===== config.mk =====
export PLATFORM = asap7
export DESIGN_NAME = mem_responder
export DESIGN_NICKNAME = d
export VERILOG_FILES = /design/src/rtl/mem_responder.sv
export SDC_FILE = /design/constraint.sdc
export NUM_CORES = 1
export LEC_CHECK = 0
export BUFFER_PORTS_ARGS = -buffer_cell BUFx3_ASAP7_75t_R
export CORE_MARGIN = 1.5
export CORE_UTILIZATION = 45
export CORNER = WC
export CTS_BUF_LIST = BUFx4_ASAP7_75t_R BUFx8_ASAP7_75t_R BUFx16f_ASAP7_75t_R
export CTS_CLUSTER_DIAMETER = 20
export DETAILED_ROUTE_END_ITERATION = 8
export HOLD_SLACK_MARGIN = 10.0
export PLACE_DENSITY = 0.95
export REMOVE_ABC_BUFFERS = 1
export SLEW_MARGIN = 20
export SYNTH_ARGS = -nofsm -noshare
export SYNTH_HDL_FRONTEND = slang
export SYNTH_SLANG_ARGS = --single-unit

===== constraint.sdc =====
# times in ps, capacitances in fF
create_clock -name CLK -period 920 [get_ports CLK]
set_input_delay 46 -clock CLK [delete_from_list [all_inputs] [get_ports CLK]]
set_output_delay 46 -clock CLK [all_outputs]
set_load 3 [all_outputs]

===== src/rtl/mem_responder.sv =====
// Memory-side responder: arbitrates data/instruction cache requests onto one RAM
// port and returns per-port wait/load handshakes, with debug counters and sticky error.
module mem_responder #(
  parameter int WORD_W  = 32,
  parameter int CNT_W   = 16,
  parameter int TIMEOUT = 255
) (
  input  logic              CLK,
  input  logic              RST,
  input  logic              dREN,
  input  logic              dWEN,
  input  logic [WORD_W-1:0] daddr,
  input  logic [WORD_W-1:0] dstore,
  output logic              dwait,
  output logic [WORD_W-1:0] dload,
  input  logic              iREN,
  input  logic [WORD_W-1:0] iaddr,
  output logic              iwait,
  output logic [WORD_W-1:0] iload,
  output logic              ramREN,
  output logic              ramWEN,
  output logic [WORD_W-1:0] ramaddr,
  output logic [WORD_W-1:0] ramstore,
  input  logic [WORD_W-1:0] ramload,
  input  logic [1:0]        ramstate,
  output logic              err,
  output logic [CNT_W-1:0]  dcount,
  output logic [CNT_W-1:0]  icount
);

  localparam int TMO_W = (TIMEOUT < 1) ? 1 : $clog2(TIMEOUT + 1);
  localparam logic [TMO_W-1:0] TMO_LIM = TMO_W'(TIMEOUT);

  localparam logic [1:0] RAM_ACCESS = 2'd2;
  localparam logic [1:0] RAM_ERROR  = 2'd3;

  typedef enum logic [1:0] {
    IDLE = 2'd0,
    DGNT = 2'd1,
    IGNT = 2'd2
  } state_t;

  state_t             state_q, state_d;
  logic [TMO_W-1:0]   tmo_q, tmo_d;
  logic               err_q, err_d;
  logic [CNT_W-1:0]   dcount_q, dcount_d;
  logic [CNT_W-1:0]   icount_q, icount_d;

  // Owner-independent view of the granted request.
  logic               gnt_active;
  logic               gnt_req;
  logic               gnt_wr;
  logic [WORD_W-1:0]  gnt_addr;
  logic [WORD_W-1:0]  gnt_store;
  logic               done_ok;
  logic               done_err;
  logic               done;

  always_comb begin
    gnt_active = 1'b0;
    gnt_req    = 1'b0;
    gnt_wr     = 1'b0;
    gnt_addr   = '0;
    gnt_store  = '0;
    case (state_q)
      DGNT: begin
        gnt_active = 1'b1;
        gnt_req    = dREN | dWEN;
        gnt_wr     = dWEN;
        gnt_addr   = daddr;
        gnt_store  = dstore;
      end
      IGNT: begin
        gnt_active = 1'b1;
        gnt_req    = iREN;
        gnt_addr   = iaddr;
      end
      default: ;
    endcase
  end

  // A RAM answer in the same cycle as the limit is honoured as a normal completion.
  always_comb begin
    done_ok  = gnt_active && gnt_req && (ramstate == RAM_ACCESS);
    done_err = gnt_active && gnt_req && !done_ok &&
               ((ramstate == RAM_ERROR) || (tmo_q == TMO_LIM));
    done     = done_ok || done_err;
  end

  always_comb begin
    ramREN   = gnt_active && gnt_req && !gnt_wr;
    ramWEN   = gnt_active && gnt_req && gnt_wr;
    ramaddr  = gnt_active ? gnt_addr : '0;
    ramstore = gnt_active ? gnt_store : '0;

    dwait = 1'b1;
    dload = '0;
    iwait = 1'b1;
    iload = '0;
    if (state_q == DGNT && done) begin
      dwait = 1'b0;
      dload = done_ok ? ramload : '0;
    end
    if (state_q == IGNT && done) begin
      iwait = 1'b0;
      iload = done_ok ? ramload : '0;
    end

    err    = err_q;
    dcount = dcount_q;
    icount = icount_q;
  end

  always_comb begin
    state_d  = state_q;
    tmo_d    = '0;
    err_d    = err_q | done_err;
    dcount_d = dcount_q;
    icount_d = icount_q;
    case (state_q)
      IDLE: begin
        if (dREN || dWEN) begin
          state_d = DGNT;
        end else if (iREN) begin
          state_d = IGNT;
        end
      end
      DGNT, IGNT: begin
        if (!gnt_req || done) begin
          state_d = IDLE;
        end else begin
          tmo_d = tmo_q + TMO_W'(1);
        end
        if (done_ok && state_q == DGNT) dcount_d = dcount_q + CNT_W'(1);
        if (done_ok && state_q == IGNT) icount_d = icount_q + CNT_W'(1);
      end
      default: state_d = IDLE;
    endcase
  end

  always_ff @(posedge CLK or posedge RST) begin
    if (RST) begin
      state_q  <= IDLE;
      tmo_q    <= '0;
      err_q    <= 1'b0;
      dcount_q <= '0;
      icount_q <= '0;
    end else begin
      state_q  <= state_d;
      tmo_q    <= tmo_d;
      err_q    <= err_d;
      dcount_q <= dcount_d;
      icount_q <= icount_d;
    end
  end

endmodule


==> impl_metrics.ini, run 1 <==
[setup_path]
crit_chain = BUFx2, AND2x2, BUFx2, AND3x1, BUFx3
slowest_delay_ps = 175
worstRegToRegCells = 5
crit_fanout = 44
r2r-end = dcount[12]
cp.arrival_ps = 701
r2r_slack_ps = 366
critPathCaptureType = output port
cp_slowest_cell = DFFASRHQNx1
timing.critical_path.mode_cell = BUFx2
criticalPathCategory = reg2out
worstPathRequired_ps = 874
crit_path_start_kind = flop
r2r-start = state_q[0]

[floorplanning]
die_w_um = 13.17
die_y_um = 13.17
ios = 300
start_util_pct = 45.89
core_region_area_sq_um = 101.4
num_rows = 37
dieArea_sq_um = 173.4

[global_routing]
grt_busiest_layer = M3
globalRouteOverflowTotal = 0
grt_pass1_vias = 4943
grt_max_degree = 55
use_m2_pct = 17.70
grt_pass1_wl_mm = 2.663
use_m4_pct = 12.97
grt.total_usage_pct = 11.93
use_m3_pct = 21.75

[power]
sw_frac_of_total_pct = 37.47
p_sw_mw = 0.05078
p_seq_share_pct = 29.1
power.total_mw = 0.1355
pwr_density_cell_nw_per_um2 = 1764
p_leak_nw = 1120
p_clk_share_pct = 20.6
peakVddDrop_mv = 1.197
intPower_mw = 0.08362
combPwrFrac_pct = 50.2

[sta]
max_freq_ghz = 1.339
worst_pin_slew_ps = 205.4
period_needed_ps = 747.0
finalCritPeriodShare_pct = 81.19
grt_setup_unrepaired = false
finalHoldViolCount = 0
setup_violations = 0
tns_ps = 0
slew_viol_final = 0
relSlewSlack_pct = 35.80
whs_ps = 19.80
finClkSkew_ps = 4.387

[drt]
drc = 0
avgViaCountPerCell = 6.682
avgRoutedWirePerCell_um = 2.365
first_pass_iters = 3
drtIter0Drc = 94
num_vias = 5132
totalWireLength_mm = 1.816
ant_nets = 0

[place]
dp_hpwl_mm = 1.569
numPortBuffers = 299
gp_congestion = 0.6552

[clocking]
clk_pin_slew_ps = 35
numClockSinks = 43
cts_tree = done
cts_buffers = 5
clk_latency_ps = 81
clockBufferDepth = 2
htree_num_levels = 2
ctsResizeCount = 0
root_buffer = BUFx4

[synthesis]
syn_avg_cell_area_sq_um = 0.1275
synth_top_area_cell = DFFASRHQNx1
synth.area.top_cells = DFFASRHQNx1 35%, AND3x1 20%, AO22x1 9.0%
async_flop_share_pct = 100.0
syn_inst = 365
synth-seq-area-share_pct = 35.03
synthFlopType = DFFASRHQNx1
ys_ff_latch = 43
yosysMostFrequentCell = AND3x1
synthTopCellsByCount = 108 x AND3x1, 43 x DFFASRHQNx1, 39 x INVx1, 32 x AO22x1, 29 x BUFx2
yosysWarnings = 1
synth_cell_type_count = 24
synth_top_area_share_pct = 35.03
syn_area_sq_um = 46.54

[cells_and_area]
utilization_pct = 75.73
area_growth_pct = 65.04
drive_gt1_share_pct = 53.31
nets = 828
antenna_cells = 0

[run_status]
status = complete, no violations

[flow_run]
maxCapViolCount = 0

[worst_hold_path]
min_path_type = in2async
-- power groups by stage --
| stage | logic (mW) | clock network (mW) | registers [mW] |
|---|---|---|---|
| 2_1_floorplan | 0.0346 | 0 | 0.0396 |
| 3_3_place_gp | 0.0660 | 0 | 0.0399 |
| 3_5_place_dp | 0.0671 | 0 | 0.0402 |
| 4_1_cts | 0.0674 | 0.0281 | 0.0394 |
| 5_1_grt | 0.0704 | 0.0294 | 0.0398 |
| 6_report | 0.0681 | 0.0280 | 0.0395 |
-- worst max-delay path, delay by kind of cell (launching register included) --
family | cells | cell delay (ps)
flip-flops | 1 | 175
AND/OR/NAND/NOR | 2 | 182
buffers and inverters | 3 | 250
-- metrics by stage --
stage / area [sq um] / setup WS (ps) / cells
after floorplan: 45.82 / 297.6 / 373
after global placement: 74.52 / 277.0 / 751
after detailed placement: 74.93 / 259.2 / 753
after CTS: 76.03 / 164.5 / 763
after global routing: 76.81 / 147.2 / 768
final: 76.81 / 173.0 / 768
-- cells in the final DEF (no fill, tap or decap), drive strengths merged, types with 4 or more instances in the layout --
master / instances
BUF: 321
AND3: 108
DFFASRHQN: 43
TIEHI: 43
INV: 40
AO22: 32
XNOR2: 28
OR3: 14
OR5: 11
OR4: 11
OR2: 9
NAND2: 8
NOR2: 7
AND2: 6
OAI21: 4
OA21: 4
-- state kept, by name, summed over array words and instances, names as in the netlist --
name,flops
dcount,16
tmo_q,8
err,1
state_q,2
icount,16
-- logic make-up (layout without fill, tap and decap cells) --
| kind of cell | count (synthesis) | count (layout) | share of synthesized area, % |
|---|---|---|---|
| buffers and inverters | 74 | 361 | 9.273 |
| DFF | 43 | 43 | 35.03 |
| and+or+nand+nor | 175 | 175 | 33.96 |
| AOI/OAI and AO/OA | 43 | 43 | 11.59 |
| other | 1 | 43 | 0.09398 |
| xor gates and xnor gates | 29 | 29 | 10.06 |
-- what timing repair did --
| item | in CTS | in global routing |
|---|---|---|
| endpoints found under the hold margin | 7 | 1 |
| hold buffers | 2 | 1 |
| setup buffers | 0 | 0 |
-- worst max-delay path by stage --
| stage | end | startpoint | depth (start not counted) |
|---|---|---|---|
| detailed placement | dload[22] | state_q[0] | 6 |
| finish | dload[24] | state_q[1] | 5 |
| floorplan | icount[1] | state_q[1] | 4 |
| CTS | dload[22] | state_q[0] | 6 |
| global placement | iload[22] | state_q[0] | 6 |
| global route | dload[24] | state_q[1] | 5 |
-- layout make-up --
cell class,count,area [sq um]
Sequential cell,43,16.30
Inverter,40,1.779
Fill cell,452,24.61
Tap cell,74,2.158
Timing Repair Buffer,313,27.85
Clock buffer,8,0.9623
Tie cell,43,1.881
Multi-Input combinational cell,247,25.88
-- layer usage --
layer / vias up / wire (um)
M1: 1884 / -
M2: 2492 / 452
M3: 550 / 780
M4: 198 / 392
M5: 6 / 183
M6: 2 / 7
M7: - / 0
Power figures use the tool's default switching activity.
==> run 2, diff against run 1 <==
--- a/config.mk
+++ b/config.mk
@@ -7,7 +7,7 @@
 export LEC_CHECK = 0
 export BUFFER_PORTS_ARGS = -buffer_cell BUFx3_ASAP7_75t_R
 export CORE_MARGIN = 1.5
-export CORE_UTILIZATION = 45
+export CORE_UTILIZATION = 42
 export CORNER = WC
 export CTS_BUF_LIST = BUFx4_ASAP7_75t_R BUFx8_ASAP7_75t_R BUFx16f_ASAP7_75t_R
 export CTS_CLUSTER_DIAMETER = 20
==> constraint.sdc (replaced) <==
# times in ps, capacitances in fF
create_clock -name CLK -period 770 [get_ports CLK]
set_input_delay 38.5 -clock CLK [delete_from_list [all_inputs] [get_ports CLK]]
set_output_delay 38.5 -clock CLK [all_outputs]
set_load 3 [all_outputs]
==> impl_metrics.ini, run 2 (same netlist as run 1, synthesis figures left out) <==
[clocking]
post-cts-setup-buffer-count = 0
clockBufferDepth = 2
clk_pin_slew_ps = 34
root_buffer = BUFx4
htree_num_levels = 2
cts_buffers = 5
clk_latency_ps = 81
cts_tree = done
numClockSinks = 43

[floorplanning]
num_rows = 38
core_region_area_sq_um = 107.5
start_util_pct = 43.30
dieArea_sq_um = 183.0
die_y_um = 13.53
ios = 300
die_w_um = 13.53

[drt]
drc = 0
m2Wirelength_um = 461
ant_nets = 0
wl_m4_um = 382
totalWireLength_mm = 1.867
first_pass_iters = 4
drtIter0Drc = 152
avgViaCountPerCell = 6.766
dr_wl_m3_um = 799
avgRoutedWirePerCell_um = 2.441
num_vias = 5176

[worst_hold_path]
min_to = state_q[1]
hold_start = dWEN
min_path_type = in2reg
hold_path_depth = 4

[setup_path]
crit_fanout = 36
slowest_delay_ps = 118
r2r-start = state_q[0]
worst-path-buf-inv = 5
r2r-end = dcount[6]
crit_path_start_kind = flop
criticalPathCategory = reg2out
cp.arrival_ps = 603
crit_chain = INVx2, BUFx2, AND2x2, BUFx10, BUFx10, AO22x1, BUFx3
worstPathRequired_ps = 732
r2r_slack_ps = 202
crit_family = buffers and inverters
critPathCaptureType = output port
cp_slowest_cell = DFFASRHQNx1
worstRegToRegCells = 6
timing.critical_path.mode_cell = BUFx10

[global_routing]
use_m4_pct = 11.65
grt_pass1_wl_mm = 2.700
grt_pass1_vias = 5039
grt_busiest_layer = M3
grt.total_usage_pct = 11.79
use_m3_pct = 21.73
use_m2_pct = 18.18
globalRouteOverflowTotal = 0
grt_max_degree = 49

[cells_and_area]
mostFrequentLayoutCells = 299 x BUFx3, 108 x AND3x1, 43 x DFFASRHQNx1, 43 x TIEHIx1, 38 x INVx1
fillers = 513
layout_commonest_cell = BUFx3
area_growth_pct = 63.28
drive_gt1_share_pct = 52.98
antenna_cells = 0
fin_area_sq_um = 75.99
nets = 824

[sta]
finalHoldViolCount = 0
relSlewSlack_pct = 28.60
slew_viol_final = 0
tns_ps = 0
finalCritPeriodShare_pct = 83.28
max_freq_ghz = 1.559
period_needed_ps = 641.3
setup_violations = 0
grt_setup_unrepaired = false
worst_pin_slew_ps = 228.5
finClkSkew_ps = 4.963

[place]
gp_congestion = 0.6769
dp_hpwl_mm = 1.618
post_dp_cell_area_sq_um = 75.03
numPortBuffers = 299

[power]
pwr_density_cell_nw_per_um2 = 2058
peakVddDrop_mv = 1.397
p_leak_nw = 1085

[flow_run]
maxCapViolCount = 0

[run_status]
status = complete, no violations
## run 2: metal layers
layer | vias up | share of wire (%)
M3 | 532 | 43
M2 | 2557 | 25
M4 | 211 | 20
M7 | - | 0
M6 | 0 | 0
M1 | 1876 | -
M5 | 0 | 12
## run 2: final cells by class
| type | instances | area (sq um) | area share (%) |
|---|---|---|---|
| Clock buffer | 6 | 0.6853 | 0.9018 |
| Clock inverter | 1 | 0.05832 | 0.07675 |
| Inverter | 40 | 1.779 | 2.341 |
| Multi-Input combinational cell | 247 | 25.88 | 34.06 |
| Sequential cell | 43 | 16.30 | 21.45 |
| Tap cell | 76 | 2.216 | 2.916 |
| Tie cell | 43 | 1.881 | 2.475 |
| Timing Repair Buffer | 309 | 27.19 | 35.78 |
## run 2: power by group
| group | internal [mW] | switching [mW] |
|---|---|---|
| registers | 0.0416 | 0.00541 |
| clock network | 0.0129 | 0.0152 |
| logic | 0.0408 | 0.0395 |
| total | 0.0952 | 0.0601 |
## run 2: per-stage QoR
| stage | hold slack, ps | utilization [%] | power (mW) | setup WS, ps | instances |
|---|---|---|---|---|---|
| floorplan | 67.08 | - | 0.08865 | 147.6 | 373 |
| global placement | 60.59 | 69.42 | 0.1262 | 214.9 | 753 |
| detailed placement | 61.67 | 69.80 | 0.1289 | 212.8 | 755 |
| CTS | 14.38 | 70.70 | 0.1568 | 137.4 | 765 |
| global route | 13.63 | 70.70 | 0.1614 | 109.8 | 765 |
| finish | 15.65 | 70.70 | 0.1564 | 128.7 | 765 |
## run 2: worst max-delay path by stage
stage | start | endpoint | slack (ps) | cells past startpoint
after floorplan | state_q[1] | icount[1] | 148 | 4
after global placement | state_q[0] | ramaddr[14] | 215 | 5
after detailed placement | state_q[0] | dcount[12] | 213 | 6
after CTS | state_q[0] | ramaddr[11] | 137 | 7
after global routing | state_q[0] | ramaddr[11] | 110 | 7
final | state_q[0] | ramaddr[7] | 129 | 7
## run 2: repair_timing
| action | 4_1_cts | 5_1_grt |
|---|---|---|
| resized for setup | 0 | 0 |
| hold buffers | 3 | 0 |
| endpoints found under the hold margin | 13 | 0 |
## run 2: worst reg2reg max path, stage by stage (launching register included)
cell	delay (ps)
DFFASRHQNx1	118
INVx2	21
BUFx2	100
NAND2x1	52
OR4x1	116
OR5x1	87
XNOR2x2	46
==> run 3, diff against run 2 <==
==> constraint.sdc (replaced) <==
# times in ps, capacitances in fF
create_clock -name CLK -period 610 [get_ports CLK]
set_input_delay 30.5 -clock CLK [delete_from_list [all_inputs] [get_ports CLK]]
set_output_delay 30.5 -clock CLK [all_outputs]
set_load 3 [all_outputs]
==> impl_metrics.ini, run 3 (same netlist as run 1, synthesis figures left out) <==
[run_status]
status = complete, no violations

[clocking]
cts_tree = done
cts_buffers = 5
htree_num_levels = 2
clk_latency_ps = 82
clockBufferDepth = 2
clk_pin_slew_ps = 38
root_buffer = BUFx4
numClockSinks = 43
post-cts-setup-buffer-count = 0

[power]
p_clk_share_pct = 18.0
p_sw_mw = 0.07866
combPwrFrac_pct = 51.9
power.total_mw = 0.1963
intPower_mw = 0.1166
peakVddDrop_mv = 1.516
pwr_density_cell_nw_per_um2 = 2577
p_seq_share_pct = 30.0
p_leak_nw = 1093
sw_frac_of_total_pct = 40.06

[setup_path]
r2r-end = dcount[12]
critPathCaptureType = output port
worstRegToRegCells = 5
worstPathRequired_ps = 580
cp.arrival_ps = 560
r2r_slack_ps = 120
criticalPathCategory = reg2out
crit_fanout = 25
r2r-start = state_q[0]
crit_path_start_kind = flop

[cells_and_area]
fin_area_sq_um = 76.20
drive_gt1_share_pct = 53.25
mostFrequentLayoutCells = 300 x BUFx3, 108 x AND3x1, 43 x DFFASRHQNx1, 43 x TIEHIx1, 38 x INVx1
area_growth_pct = 63.72
utilization_pct = 70.89
nets = 827
layout_commonest_cell = BUFx3
antenna_cells = 0

[place]
post_dp_cell_area_sq_um = 75.04
dp_hpwl_mm = 1.584
gp_congestion = 0.6688
numPortBuffers = 299

[drt]
drc = 0
num_vias = 5204
totalWireLength_mm = 1.857
ant_nets = 0
first_pass_iters = 4
drtIter0Drc = 113
avgViaCountPerCell = 6.767
avgRoutedWirePerCell_um = 2.415

[floorplanning]
ios = 300
dieArea_sq_um = 183.0
start_util_pct = 43.30
core_region_area_sq_um = 107.5
die_y_um = 13.53
die_w_um = 13.53
num_rows = 38

[sta]
worst_pin_slew_ps = 192.8
whs_ps = 17.56
finalHoldViolCount = 0
grt_setup_unrepaired = false
relSlewSlack_pct = 39.76
finClkSkew_ps = 5.055
slew_viol_final = 0
setup_violations = 0
max_freq_ghz = 1.695
finalCritPeriodShare_pct = 96.74
period_needed_ps = 590.1

[worst_hold_path]
hold_path_depth = 4
min_path_type = in2reg
min_to = tmo_q[1]
hold_start = ramstate[1]

[global_routing]
grt_max_degree = 40
grt_pass1_vias = 5050
grt_pass1_wl_mm = 2.704
grt.total_usage_pct = 11.71
globalRouteOverflowTotal = 0

[flow_run]
maxCapViolCount = 0
==> run 3: cell count changes in the layout (fill, tap and decap cells not counted), sizes merged <==
cell | before | now
BUF | 315 | 316
INV | 41 | 43
OA21 | 4 | 5
==> run 3: cell type report <==
class / count / area [sq um]
fillers: 549 / 31.29
repair buffers: 311 / 27.28
multi-input cells: 248 / 25.98
flip-flops and latches: 43 / 16.30
well taps: 76 / 2.216
tie cells: 43 / 1.881
inverters: 40 / 1.793
clock buffers: 5 / 0.5103
clock inverters: 3 / 0.2333
==> run 3: through the flow <==
step                      setup slack [ps]  cells  TNS [ps]
after floorplan                     -12.39    373    -24.70
after global placement               108.7    756         0
after detailed placement             98.25    756         0
after CTS                            1.553    768         0
after global routing                 7.678    769         0
final                                19.90    769         0
==> run 3: what timing repair did <==
action,in CTS,in global routing
endpoints found under the hold margin,23,0
resized for setup,0,1
hold buffers,4,0
setup endpoints to repair,0,45
==> run 3: worst max-delay path by stage <==
stage / startpoint / cells past startpoint / to
floorplan: state_q[1] / 4 / icount[1]
global placement: state_q[0] / 6 / iload[13]
detailed placement: state_q[0] / 6 / iload[13]
CTS: state_q[0] / 6 / iload[13]
global route: state_q[0] / 6 / dload[18]
finish: state_q[0] / 6 / iload[13]
==> run 3: layer usage <==
layer,GRT usage [%],share of wire [%],wire [um]
M3,21.02,42,781
M4,11.15,19,360
M5,7.772,12,232
M6,0,0,0
M2,18.72,26,484
M7,0,0,0
==> run 3: critical path, cell delays in order, from the launching register on <==
cell,delay (ps)
DFFASRHQNx1,123
INVx3,50
AND3x1,73
OA21x2,74
BUFx5,68
AND3x1,46
BUFx3,34
==> run 3: power by group through the flow <==
stage                     Clock [mW]  Combinational [mW]  Sequential, mW
after detailed placement           0               0.101          0.0602
after floorplan                    0              0.0521          0.0597
final                         0.0354               0.102          0.0590
after CTS                     0.0355               0.102          0.0588
after global placement             0               0.100          0.0599
after global routing          0.0374               0.106          0.0594
